==> src/rtl/mem_arbiter_pkg.sv <==
`default_nettype none
// +----------------------------------------------------------------------------+
// | Package     : mem_arbiter_pkg                                              |
// | Description : Shared cache-subsystem definitions used by the icache,       |
// |               the dcache and the memory arbiter: bus width defaults,       |
// |               the arbiter state encoding and the owner encoding.           |
// | Revision    : 1.0  initial release                                         |
// +----------------------------------------------------------------------------+
package mem_arbiter_pkg;

  localparam int unsigned ADDRBITS_DEF = 32;
  localparam int unsigned DATABITS_DEF = 32;
  localparam int unsigned TOBITS_DEF   = 8;

  typedef enum logic [1:0] {
    ST_IDLE = 2'd0,
    ST_BUSY = 2'd1,
    ST_RESP = 2'd2
  } arb_state_e;

  typedef enum logic {
    OWN_DC = 1'b0,
    OWN_IC = 1'b1
  } owner_e;

endpackage
`default_nettype wire

==> src/rtl/mem_arbiter.sv <==
`default_nettype none
// +----------------------------------------------------------------------------+
// | Module      : mem_arbiter                                                  |
// | Description : Two-client (dcache read/write, icache read) arbiter in front |
// |               of a single memory controller. One outstanding transaction,  |
// |               round-robin grant, registered controller request, one-cycle |
// |               response pulse to the owner, sticky BUSY timeout flag.      |
// | Revision    : 1.0  initial release                                         |
// +----------------------------------------------------------------------------+
// | Ports                                                                      |
// |   clk, reset_n          clock (rising edge), async active-low reset        |
// |   dc_addr/dc_wdata      dcache request address / write data               |
// |   dc_rdreq/dc_wrreq     dcache request level (both high = write)          |
// |   dc_rdata/dc_valid     dcache response (valid is a one-cycle pulse)      |
// |   ic_addr/ic_rdreq      icache read request                               |
// |   ic_rdata/ic_valid     icache response                                   |
// |   ctl_addr/ctl_wdata    controller request address / write data          |
// |   ctl_rdreq/ctl_wrreq   controller request, held until ctl_valid          |
// |   ctl_rdata/ctl_valid   controller single-cycle completion                |
// |   err_timeout           sticky: BUSY lasted 2^TOBITS-1 cycles             |
// +----------------------------------------------------------------------------+
module mem_arbiter
  import mem_arbiter_pkg::*;
#(
  parameter int unsigned ADDRBITS = ADDRBITS_DEF,
  parameter int unsigned DATABITS = DATABITS_DEF,
  parameter int unsigned TOBITS   = TOBITS_DEF
) (
  input  logic                clk,
  input  logic                reset_n,
  input  logic [ADDRBITS-1:0] dc_addr,
  input  logic [DATABITS-1:0] dc_wdata,
  input  logic                dc_rdreq,
  input  logic                dc_wrreq,
  output logic [DATABITS-1:0] dc_rdata,
  output logic                dc_valid,
  input  logic [ADDRBITS-1:0] ic_addr,
  input  logic                ic_rdreq,
  output logic [DATABITS-1:0] ic_rdata,
  output logic                ic_valid,
  output logic [ADDRBITS-1:0] ctl_addr,
  output logic [DATABITS-1:0] ctl_wdata,
  output logic                ctl_rdreq,
  output logic                ctl_wrreq,
  input  logic [DATABITS-1:0] ctl_rdata,
  input  logic                ctl_valid,
  output logic                err_timeout
);

  localparam logic [TOBITS-1:0] TO_MAX = '1;

  arb_state_e          state_q, state_d;
  owner_e              owner_q, owner_d;
  logic                last_ic_q, last_ic_d;
  logic [ADDRBITS-1:0] ctl_addr_q, ctl_addr_d;
  logic [DATABITS-1:0] ctl_wdata_q, ctl_wdata_d;
  logic                ctl_rdreq_q, ctl_rdreq_d;
  logic                ctl_wrreq_q, ctl_wrreq_d;
  logic [DATABITS-1:0] dc_rdata_q, dc_rdata_d;
  logic                dc_valid_q, dc_valid_d;
  logic [DATABITS-1:0] ic_rdata_q, ic_rdata_d;
  logic                ic_valid_q, ic_valid_d;
  logic [TOBITS-1:0]   to_cnt_q, to_cnt_d;
  logic                err_q, err_d;

  logic                dc_req;
  logic                grant_ic;
  logic [DATABITS-1:0] resp_data;

  always_comb begin
    state_d     = state_q;
    owner_d     = owner_q;
    last_ic_d   = last_ic_q;
    ctl_addr_d  = ctl_addr_q;
    ctl_wdata_d = ctl_wdata_q;
    ctl_rdreq_d = ctl_rdreq_q;
    ctl_wrreq_d = ctl_wrreq_q;
    dc_rdata_d  = dc_rdata_q;
    ic_rdata_d  = ic_rdata_q;
    dc_valid_d  = 1'b0;
    ic_valid_d  = 1'b0;
    to_cnt_d    = to_cnt_q;
    err_d       = err_q;

    dc_req    = dc_rdreq | dc_wrreq;
    // icache wins when alone, or when both request and dcache had the last grant
    grant_ic  = ic_rdreq & (~dc_req | ~last_ic_q);
    // ctl_wrreq_q is still high in the completion cycle, so it tells us the type
    resp_data = ctl_wrreq_q ? '0 : ctl_rdata;

    case (state_q)
      ST_IDLE: begin
        if (dc_req || ic_rdreq) begin
          owner_d     = grant_ic ? OWN_IC : OWN_DC;
          last_ic_d   = grant_ic;
          ctl_addr_d  = grant_ic ? ic_addr : dc_addr;
          ctl_wdata_d = grant_ic ? '0 : dc_wdata;
          ctl_wrreq_d = ~grant_ic & dc_wrreq;
          ctl_rdreq_d = grant_ic | ~dc_wrreq;
          to_cnt_d    = '0;
          state_d     = ST_BUSY;
        end
      end
      ST_BUSY: begin
        if (ctl_valid) begin
          ctl_rdreq_d = 1'b0;
          ctl_wrreq_d = 1'b0;
          state_d     = ST_RESP;
          if (owner_q == OWN_IC) begin
            ic_valid_d = 1'b1;
            ic_rdata_d = resp_data;
          end else begin
            dc_valid_d = 1'b1;
            dc_rdata_d = resp_data;
          end
        end else begin
          if (to_cnt_q != TO_MAX) begin
            to_cnt_d = to_cnt_q + 1'b1;
          end
          // flag only; the transaction keeps waiting for the controller
          if (to_cnt_d == TO_MAX) begin
            err_d = 1'b1;
          end
        end
      end
      ST_RESP: begin
        state_d = ST_IDLE;
      end
      default: begin
        state_d = ST_IDLE;
      end
    endcase
  end

  always_ff @(posedge clk or negedge reset_n) begin
    if (!reset_n) begin
      state_q     <= ST_IDLE;
      owner_q     <= OWN_DC;
      last_ic_q   <= 1'b1;
      ctl_addr_q  <= '0;
      ctl_wdata_q <= '0;
      ctl_rdreq_q <= 1'b0;
      ctl_wrreq_q <= 1'b0;
      dc_rdata_q  <= '0;
      dc_valid_q  <= 1'b0;
      ic_rdata_q  <= '0;
      ic_valid_q  <= 1'b0;
      to_cnt_q    <= '0;
      err_q       <= 1'b0;
    end else begin
      state_q     <= state_d;
      owner_q     <= owner_d;
      last_ic_q   <= last_ic_d;
      ctl_addr_q  <= ctl_addr_d;
      ctl_wdata_q <= ctl_wdata_d;
      ctl_rdreq_q <= ctl_rdreq_d;
      ctl_wrreq_q <= ctl_wrreq_d;
      dc_rdata_q  <= dc_rdata_d;
      dc_valid_q  <= dc_valid_d;
      ic_rdata_q  <= ic_rdata_d;
      ic_valid_q  <= ic_valid_d;
      to_cnt_q    <= to_cnt_d;
      err_q       <= err_d;
    end
  end

  assign ctl_addr    = ctl_addr_q;
  assign ctl_wdata   = ctl_wdata_q;
  assign ctl_rdreq   = ctl_rdreq_q;
  assign ctl_wrreq   = ctl_wrreq_q;
  assign dc_rdata    = dc_rdata_q;
  assign dc_valid    = dc_valid_q;
  assign ic_rdata    = ic_rdata_q;
  assign ic_valid    = ic_valid_q;
  assign err_timeout = err_q;

endmodule
`default_nettype wire

==> config.mk <==
export PLATFORM = ihp-sg13g2
export DESIGN_NAME = mem_arbiter
export DESIGN_NICKNAME = d
export VERILOG_FILES = /design/src/rtl/mem_arbiter_pkg.sv /design/src/rtl/mem_arbiter.sv
export SDC_FILE = /design/constraint.sdc
export NUM_CORES = 1
export LEC_CHECK = 0
export CAP_MARGIN = 10
export CORE_UTILIZATION = 45
export CTS_BUF_LIST = sg13g2_buf_4
export CTS_CLUSTER_DIAMETER = 30
export DETAILED_ROUTE_END_ITERATION = 8
export DONT_BUFFER_PORTS = 1
export MAX_ROUTING_LAYER = Metal4
export PLACE_DENSITY_LB_ADDON = 0.2
export SYNTH_ARGS = -nofsm -noshare
export SYNTH_HDL_FRONTEND = slang
export SYNTH_SLANG_ARGS = --single-unit
==> constraint.sdc <==
create_clock -name clk -period 1.1 [get_ports clk]
set_input_delay 0.22 -clock clk [delete_from_list [all_inputs] [get_ports clk]]
set_output_delay 0.22 -clock clk [all_outputs]
set_load 0.02 [all_outputs]
==> flow_summary_export.csv, run 1 <==
group,metric,value,unit
placed_design,port_buffers,0,
critical_path,r2r_end,"ctl_addr[28]",
route,first_pass_iters,4,
power_and_ir_drop,p_sw_share,27.3,%
timing,finalSetupViolCount,0,
critical_path,r2r_slack,70,ps
global_routing,grt_pass1_vias,4901,
synth,ys_ff_latch,145,
synth,yosys.cell_count.top_type,"dfrbpq_1",
clock_tree,cts_buffer_depth,3,
route,ant_nets,0,
critical_path,startpoint_type,"flop",
timing,fmax,971,MHz
power_and_ir_drop,pwr-share-clk,16.3,%
critical_path,rr_startpoint,"state_q[1]",
synth,synthesis.nets,634,
route,num_vias,4671,
power_and_ir_drop,power.density,1330,nW/um2
timing,final_hold_viol_count,12,
timing,holdWs,-27.3,ps
critical_path,ff2ff_path_depth,7,
synth,yosys_warnings,1,
critical_path,cp_top_family,"compound AO/OA/AOI/OAI gates",
route,drc_errors,0,
timing,tightestPinTransition,340,ps
synth,synth_area_leaders,"dfrbpq_1, mux2_1, a22oi_1",
placed_design,dpl.hpwl,17600,um
placed_design,place_area,11200,um2
timing,fanout_violations,2,
power_and_ir_drop,combinationalPowerShare,15.8,%
clock_tree,htree_num_levels,5,
hold_path,hold_class,"input port to async pin",
floorplan,core,24500,um2
outcome,violations,"negative hold slack, max-fanout violations",
final_layout,num_antenna_cells,0,
clock_tree,cts-root-buf,"buf_4",
global_routing,antenna_found_initial,0,
floorplan,fp.dieH,194,um
clock_tree,cts_buffers,49,
critical_path,worstSetupPathDepth,7,
critical_path,max_stage_delay,200,ps
critical_path,critPathKind,"flop to flop",
synth,yosysTopAreaCellShare,62.5,%
floorplan,taps,0,
timing,rsz0062_at_grt,"false",
timing,relSlewSlack,86.4,%
clock_tree,clkSinkCount,145,
route,wire_per_inst,37.8,um
power_and_ir_drop,seq_power_share,67.9,%
timing,fin_setup_tns,0,ps
synth,synth_top_area_cell,"dfrbpq_1",
clock_tree,clk_latency,390,ps
final_layout,final_util,57.3,%
floorplan,rows,41,
floorplan,fp.dieW,194,um
timing,min_period,1030,ps
global_routing,track_usage,13.0,%
outcome,status,"complete, but fails checks",
route,drt_iter0_drc,341,
synth,seq_area_frac_synth,62.5,%
critical_path,crit_end,"ctl_addr[28]",
run,max_cap_violations,0,
final_layout,design_area,14100,um2
route,drt-total-wl,27200,um
critical_path,cp-end-kind,"flop",
synth,syn_area,11400,um2
route,vias_per_cell,6.51,
synth,synth_common_cells,"dfrbpq_1, inv_1, a22oi_1, mux2_1, o21ai_1",
critical_path,cp_max_fo,8,
critical_path,crit_path_top_delay_cell,"dfrbpq_2",
floorplan,pin_count,267,
power_and_ir_drop,ir_drop,9.82,mV
synth,synth_cell_type_count,28,
synth,synth_cells,500,
final_layout,final_nets,839,
synth,synth.avg_cell_area,22.7,um2
critical_path,crit_chain,"nor2_2 -> o21ai_1 -> buf_8 -> buf_8 -> buf_2 -> a22oi_1 -> o21ai_1",
clock_tree,cts_tree,"built",
power_and_ir_drop,p_leak,0.785,uW
global_routing,grt_max_degree,131,
critical_path,critPathRequiredTime,1370,ps
global_routing,gr-total-overflow,0,
timing,drv_slew,0,
power_and_ir_drop,net-switching-power,5130,uW
floorplan,initial_core_util,46.3,%
timing,timing.final.crit_share,93.7,%
clock_tree,cts.reportedPaths.clkPinSlew,40,ps
final_layout,drive_gt1_share,13.1,%
power_and_ir_drop,intPower,13600,uW
critical_path,path_buf_inv,3,
floorplan,dieArea,37600,um2
critical_path,crit_start,"state_q[1]",
final_layout,area_growth,23.9,%
placed_design,gp_congestion,0.818,
critical_path,crit_arrival,1300,ps
timing,finClkSkew,9.22,ps
synth,ys.flop_type,"dfrbpq_1",
global_routing,grt_first_pass_wirelength,39200,um
[per-stage QoR]
step                      instances  setup slack (ps)  power [uW]
after global placement          525              7.88       15200
after floorplan                 500               140       14500
after detailed placement        525             -46.7       15300
after global routing            718             0.151       19500
after CTS                       692              19.4       18600
final                           718              69.8       18800
[per-layer routing]
layer	track usage, %	part of all wire, %	routed length [um]	vias up
Metal1	-	-	-	2248
Metal2	22.0	49	13300	2267
Metal3	15.8	48	12900	156
Metal4	0.308	3.3	908	0
Metal5	-	0	0	-
[cell families (layout without fill, tap and decap cells)]
family / Yosys count / after routing / synth area share, %
DFF: 145 / 145 / 62.5
buffers and inverters: 101 / 319 / 10.7
and+or+nand+nor: 78 / 78 / 6.56
AOI/OAI and AO/OA: 112 / 112 / 9.98
muxes: 64 / 64 / 10.2
[cell usage in the layout, fill, tap and decap left out]
| master | count |
|---|---|
| nor3_1 | 4 |
| dfrbpq_2 | 2 |
| nand2b_1 | 4 |
| a21o_1 | 1 |
| inv_1 | 82 |
| dlygate4sd3_1 | 126 |
| a22oi_1 | 64 |
| mux2_1 | 64 |
| or2_1 | 2 |
| nor4_2 | 1 |
| nor2b_1 | 36 |
| dfrbpq_1 | 143 |
| nor2b_2 | 1 |
| nor2_1 | 3 |
| nand4_1 | 2 |
| buf_1 | 28 |
| and3_1 | 2 |
| buf_8 | 12 |
| nand3_1 | 8 |
| and2_1 | 3 |
| nand2_2 | 1 |
| a21oi_1 | 9 |
| o21ai_1 | 38 |
| nor2_2 | 4 |
| buf_2 | 17 |
| buf_4 | 54 |
| nand2_1 | 4 |
| and3_2 | 1 |
| nor3_2 | 1 |
| nand3b_1 | 1 |
[state kept, by name, summed over array words and instances (netlist names)]
signal	cells
ctl_addr	32
to_cnt_q	8
dc_rdata	32
dc_valid	1
state_q	2
ctl_rdreq	1
ctl_wrreq	1
ic_valid	1
last_ic_q	1
ctl_wdata	32
ic_rdata	32
owner_q	1
err_timeout	1
[final cells by class]
type	count	area (um2)
Fill cell	1165	10500
Sequential cell	145	7110
Multi-Input combinational cell	254	3040
Timing Repair Buffer	188	2770
Clock buffer	49	711
Inverter	67	365
Clock inverter	15	81.6
[worst min path at each step]
stage	startpoint	end	slack, ps
after global placement	to_cnt_q[7]	to_cnt_q[7]	300
after floorplan	to_cnt_q[4]	to_cnt_q[4]	280
after global routing	ctl_rdata[28]	dc_rdata[28]	0.4
after CTS	reset_n	ctl_addr[10]	7
final	reset_n	ctl_wdata[10]	-30
after detailed placement	to_cnt_q[4]	to_cnt_q[4]	300
[power by group through the flow]
stage	clock network (uW)	registers, uW	logic, uW
after detailed placement	0	12800	2560
final	3060	12700	2960
after floorplan	0	12200	2320
after global routing	3350	12900	3250
after CTS	3090	12800	2770
after global placement	0	12800	2420
[repair_timing]
action / in CTS / in global routing
hold endpoints to repair: 77 / 35
setup endpoints to repair: 1 / 53
setup buffers: 0 / 3
resized for setup: 1 / 13
pin swaps: 0 / 6
hold buffers: 103 / 23
Power figures use the tool's default switching activity.
==> run 2: changes to the inputs <==
==> constraint.sdc (replaced) <==
create_clock -name clk -period 1.1 [get_ports clk]
set_input_delay 0.11 -clock clk [delete_from_list [all_inputs] [get_ports clk]]
set_output_delay 0.11 -clock clk [all_outputs]
set_load 0.02 [all_outputs]
==> run 2 against run 1 <==
Compared with the run above:
- the flow finishes with violations (negative hold slack, max-fanout violations, negative setup slack)
- sequential cell count did not move
- die area did not move
- critical path type unchanged
- clock power barely moved
- via count fell by 0.21%
- non-clock buffer count rose by 5
- clock-buffer cell count did not move
- combinational power barely moved
- setup slack got worse by 93 ps
- critical path depth fell by 1
- power barely moved
- design area rose by 0.68%
- register-to-register slack got worse by 90 ps
==> flow_summary_export.csv, run 2 (synthesis results as in run 1) <==
group,metric,value,unit
outcome,status,"complete, but fails checks",
outcome,violations,"negative hold slack, max-fanout violations, negative setup slack",
placed_design,port_buffers,0,
clock_tree,clkSinkCount,145,
critical_path,ff2ff_path_depth,6,
critical_path,critPathKind,"flop to flop",
clock_tree,clk_latency,390,ps
critical_path,cp-end-kind,"flop",
run,max_cap_violations,0,
clock_tree,cts_buffers,49,
route,wire_per_inst,37.6,um
route,first_pass_iters,4,
placed_design,dpl.hpwl,17200,um
route,vias_per_cell,6.45,
final_layout,drive_gt1_share,11.9,%
floorplan,dieArea,37600,um2
route,wl_metal2,13400,um
power_and_ir_drop,p_leak,0.781,uW
floorplan,fp.dieW,194,um
placed_design,gp_congestion,0.797,
final_layout,num_antenna_cells,0,
final_layout,layout_commonest_cell,"dfrbpq_1",
critical_path,rr_startpoint,"state_q[1]",
timing,drv_slew,0,
global_routing,gr-total-overflow,0,
critical_path,crit_arrival,1370,ps
global_routing,grt_pass1_vias,4883,
timing,fanout_violations,1,
floorplan,rows,41,
critical_path,startpoint_type,"flop",
route,ant_nets,0,
global_routing,grt_max_degree,146,
timing,final_hold_viol_count,145,
timing,tightestPinTransition,250,ps
route,drc_errors,0,
global_routing,antenna_found_initial,0,
timing,fin_setup_tns,-23.3,ps
final_layout,nFillCells,1153,
timing,timing.final.crit_share,102,%
critical_path,r2r_slack,-20,ps
timing,finalSetupViolCount,1,
clock_tree,cts-root-buf,"buf_4",
floorplan,taps,0,
global_routing,track_usage,12.7,%
clock_tree,cts_tree,"built",
route,highest_layer,"Metal4",
timing,min_period,1120,ps
route,drt-total-wl,27200,um
timing,finClkSkew,10.4,ps
floorplan,pin_count,267,
critical_path,cp_max_fo,8,
route,drt_iter0_drc,290,
global_routing,grt_first_pass_wirelength,38500,um
timing,fin_ws,-23.3,ps
floorplan,initial_core_util,46.3,%
clock_tree,cts_buffer_depth,3,
power_and_ir_drop,power.density,1320,nW/um2
hold_path,hold_class,"input port to async pin",
critical_path,critPathRequiredTime,1340,ps
route,wl_metal3,12500,um
final_layout,final_nets,844,
clock_tree,htree_num_levels,5,
floorplan,fp.dieH,194,um
route,wl_metal4,1250,um
timing,rsz0062_at_grt,"true",
timing,relSlewSlack,90.0,%
final_layout,final_util,57.7,%
clock_tree,cts.reportedPaths.clkPinSlew,40,ps
floorplan,core,24500,um2
timing,holdWs,-164,ps
final_layout,area_growth,24.8,%
critical_path,r2r_end,"ctl_addr[27]",
final_layout,mostFrequentLayoutCells,"dfrbpq_1, dlygate4sd3_1, inv_1",
timing,fmax,890,MHz
route,num_vias,4661,
power_and_ir_drop,ir_drop,19.0,mV
[run 2: layout make-up]
cell class / count / area, um2 / area share (%)
clock buffers: 49 / 711 / 5.02
clock inverters: 15 / 81.6 / 0.576
flip-flops and latches: 145 / 7110 / 50.1
multi-input cells: 254 / 3040 / 21.5
inverters: 67 / 365 / 2.57
repair buffers: 193 / 2870 / 20.2
[run 2: what timing repair did]
| item | CTS | global route |
|---|---|---|
| gates resized for setup | 0 | 8 |
| setup endpoints to repair | 0 | 73 |
| hold buffers | 118 | 14 |
| setup buffers | 0 | 5 |
| hold endpoints to repair | 275 | 107 |
[run 2: power breakdown]
group	internal (uW)	total (uW)	switching (uW)
Combinational	1690	2960	1260
Sequential	10300	12700	2470
Clock	1670	3040	1380
[run 2: worst max-delay path by stage]
stage	start	endpoint	cells after the start
final	state_q[1]	ctl_addr[27]	6
after global routing	state_q[1]	ctl_addr[27]	6
after CTS	state_q[0]	ctl_wdata[14]	7
after detailed placement	dc_rdreq	ctl_addr[30]	7
after global placement	dc_rdreq	ctl_addr[30]	7
after floorplan	state_q[0]	dc_rdata[10]	6
[run 2: worst max-delay path: stages, from the launching register on]
cell and delay [ps]:
dfrbpq_2 200, nor2_2 100, and3_2 170, buf_8 90
buf_1 180, a22oi_1 150, o21ai_1 90
[run 2: per-layer routing]
layer,up-vias,global-route usage (%)
Metal1,2256,-
Metal3,176,15.1
Metal5,-,-
Metal4,0,0.688
Metal2,2229,21.5
[run 2: per-stage QoR]
| step | std cells | setup WS (ps) | instance area [um2] | power [uW] |
|---|---|---|---|---|
| after CTS | 704 | 0.283 | 13900 | 18600 |
| after global placement | 522 | 33.1 | 11200 | 15300 |
| after global routing | 723 | -80.2 | 14200 | 19500 |
| after floorplan | 500 | 159 | 11400 | 14500 |
| after detailed placement | 522 | 10.1 | 11200 | 15300 |
| final | 723 | -23.3 | 14200 | 18800 |
==> run 3: changes to the inputs <==
--- a/config.mk
+++ b/config.mk
@@ -12,7 +12,7 @@
 export DETAILED_ROUTE_END_ITERATION = 8
 export DONT_BUFFER_PORTS = 1
 export MAX_ROUTING_LAYER = Metal4
-export PLACE_DENSITY_LB_ADDON = 0.2
+export PLACE_DENSITY = 0.61
 export SYNTH_ARGS = -nofsm -noshare
 export SYNTH_HDL_FRONTEND = slang
 export SYNTH_SLANG_ARGS = --single-unit
==> constraint.sdc (replaced) <==
create_clock -name clk -period 1.2 [get_ports clk]
set_input_delay 0.12 -clock clk [delete_from_list [all_inputs] [get_ports clk]]
set_output_delay 0.12 -clock clk [all_outputs]
set_load 0.02 [all_outputs]
==> run 3 against run 2 <==
Compared with the run above:
- the flow finishes with violations (negative hold slack, max-fanout violations)
- cell count down 0.55%
- clock power down 7.9%
- die area unchanged
- via count up 2.3%
- power down 8.4%
- critical endpoint is now ctl_addr[8]
- largest power group unchanged
==> flow_summary_export.csv, run 3 (synthesis results as in run 1) <==
group,metric,value,unit
outcome,status,"complete, but fails checks",
outcome,violations,"negative hold slack, max-fanout violations",
timing,final_hold_viol_count,145,
final_layout,layout_commonest_cell,"dfrbpq_1",
global_routing,antenna_found_initial,0,
floorplan,fp.dieW,194,um
critical_path,crit_path_top_delay_cell,"dfrbpq_1",
final_layout,drive_gt1_share,11.7,%
critical_path,crit_chain,"nor2_2 -> o21ai_1 -> buf_8 -> buf_8 -> buf_1 -> a22oi_1 -> o21ai_1",
clock_tree,cts_buffer_depth,3,
floorplan,core,24500,um2
timing,finalSetupViolCount,0,
clock_tree,clkSinkCount,145,
power_and_ir_drop,ir_drop,33.0,mV
placed_design,gp_congestion,0.798,
route,ant_nets,0,
global_routing,gr-total-overflow,0,
route,drt_iter0_drc,328,
critical_path,crit_arrival,1390,ps
hold_path,hold_class,"input port to async pin",
critical_path,critPathKind,"flop to flop",
timing,min_period,1130,ps
critical_path,critPathRequiredTime,1450,ps
final_layout,mostFrequentLayoutCells,"dfrbpq_1, dlygate4sd3_1, inv_1",
global_routing,track_usage,12.7,%
route,wire_per_inst,38.7,um
critical_path,max_stage_delay,210,ps
clock_tree,cts_buffers,49,
final_layout,final-seq-area,7110,um2
timing,rsz0062_at_grt,"false",
timing,fin_setup_tns,0,ps
run,max_cap_violations,0,
final_layout,layout.cells.non_filler,719,
route,first_pass_iters,4,
clock_tree,clk_latency,390,ps
route,drt-total-wl,27800,um
placed_design,dp.cells,519,
timing,drv_slew,0,
power_and_ir_drop,power.density,1220,nW/um2
floorplan,rows,41,
global_routing,grt_first_pass_wirelength,38500,um
timing,relSlewSlack,90.1,%
clock_tree,cts-root-buf,"buf_4",
final_layout,final_util,57.4,%
global_routing,grt_max_degree,146,
floorplan,initial_core_util,46.3,%
floorplan,fp.dieH,194,um
route,num_vias,4767,
timing,tightestPinTransition,248,ps
global_routing,grt_pass1_vias,4826,
timing,fmax,884,MHz
route,vias_per_cell,6.63,
floorplan,pin_count,267,
timing,holdWs,-161,ps
placed_design,dpl.hpwl,17500,um
route,drc_errors,0,
final_layout,final_nets,840,
clock_tree,cts.reportedPaths.clkPinSlew,40,ps
timing,finClkSkew,7.90,ps
critical_path,startpoint_type,"flop",
placed_design,port_buffers,0,
floorplan,taps,0,
final_layout,multi_input_area,3040,um2
clock_tree,cts_tree,"built",
timing,fanout_violations,1,
critical_path,cp_max_fo,8,
final_layout,num_antenna_cells,0,
timing,timing.final.crit_share,94.3,%
route,wl_metal4,1300,um
clock_tree,postCtsSetupRepairBufs,0,
critical_path,cp-end-kind,"flop",
route,wl_metal3,12700,um
floorplan,dieArea,37600,um2
route,wl_metal2,13800,um
clock_tree,htree_num_levels,5,
final_layout,area_growth,24.1,%
power_and_ir_drop,p_leak,0.787,uW
final_layout,nFillCells,1149,
[run 3: per-layer routing]
metal,vias up,track usage (%),part of all wire (%)
Metal4,0,0.332,4.7
Metal5,-,-,0
Metal1,2257,-,-
Metal2,2303,22.2,49
Metal3,207,15.1,46
[run 3: stage by stage]
stage	worst slack (ps)	instance area (um2)	hold WS (ps)	power (uW)
2_1_floorplan	259	11400	217	13300
6_report	68.9	14100	-161	17200
4_1_cts	11.5	13800	-143	17100
5_1_grt	0.396	14100	-195	17900
3_3_place_gp	127	11100	232	13900
3_5_place_dp	-82.6	11100	230	14000
[run 3: final timing paths]
path	from	endpoint	slack, ps	cells after the start
min	reset_n	ctl_addr[12]	-160	0
min in group clk	ic_rdreq	to_cnt_q[7]	30	3
max	state_q[1]	ctl_addr[8]	70	7
max in group asynchronous	reset_n	ic_rdata[12]	1260	0
max reg2reg	state_q[1]	ctl_addr[8]	70	7
min reg2reg	to_cnt_q[7]	to_cnt_q[7]	310	2
[run 3: what timing repair did]
| item | 4_1_cts | 5_1_grt |
|---|---|---|
| endpoints found under the setup margin | 16 | 21 |
| endpoints found under the hold margin | 252 | 163 |
| resized for setup | 2 | 5 |
| pin swaps | 0 | 2 |
| hold buffers | 117 | 19 |
[run 3: area by class of cell]
| class | instances | share of cell area [%] |
|---|---|---|
| clock inverters | 15 | 0.579 |
| clock buffers | 49 | 5.04 |
| inverters | 67 | 2.59 |
| repair buffers | 189 | 19.8 |
| multi-input cells | 254 | 21.6 |
| flip-flops and latches | 145 | 50.4 |
[run 3: power by group]
| part | total, uW | internal [uW] | switching [uW] |
|---|---|---|---|
| clock network | 2800 | 1530 | 1270 |
| logic | 2680 | 1510 | 1160 |
| registers | 11700 | 9420 | 2280 |
| total | 17200 | 12500 | 4710 |
[run 3: worst max-delay path, delay by kind of cell (launching register included)]
kind	cells	cell delay (ps)
and+or+nand+nor	1	110
buffers and inverters	3	340
AOI/OAI and AO/OA	3	330
DFF	1	210
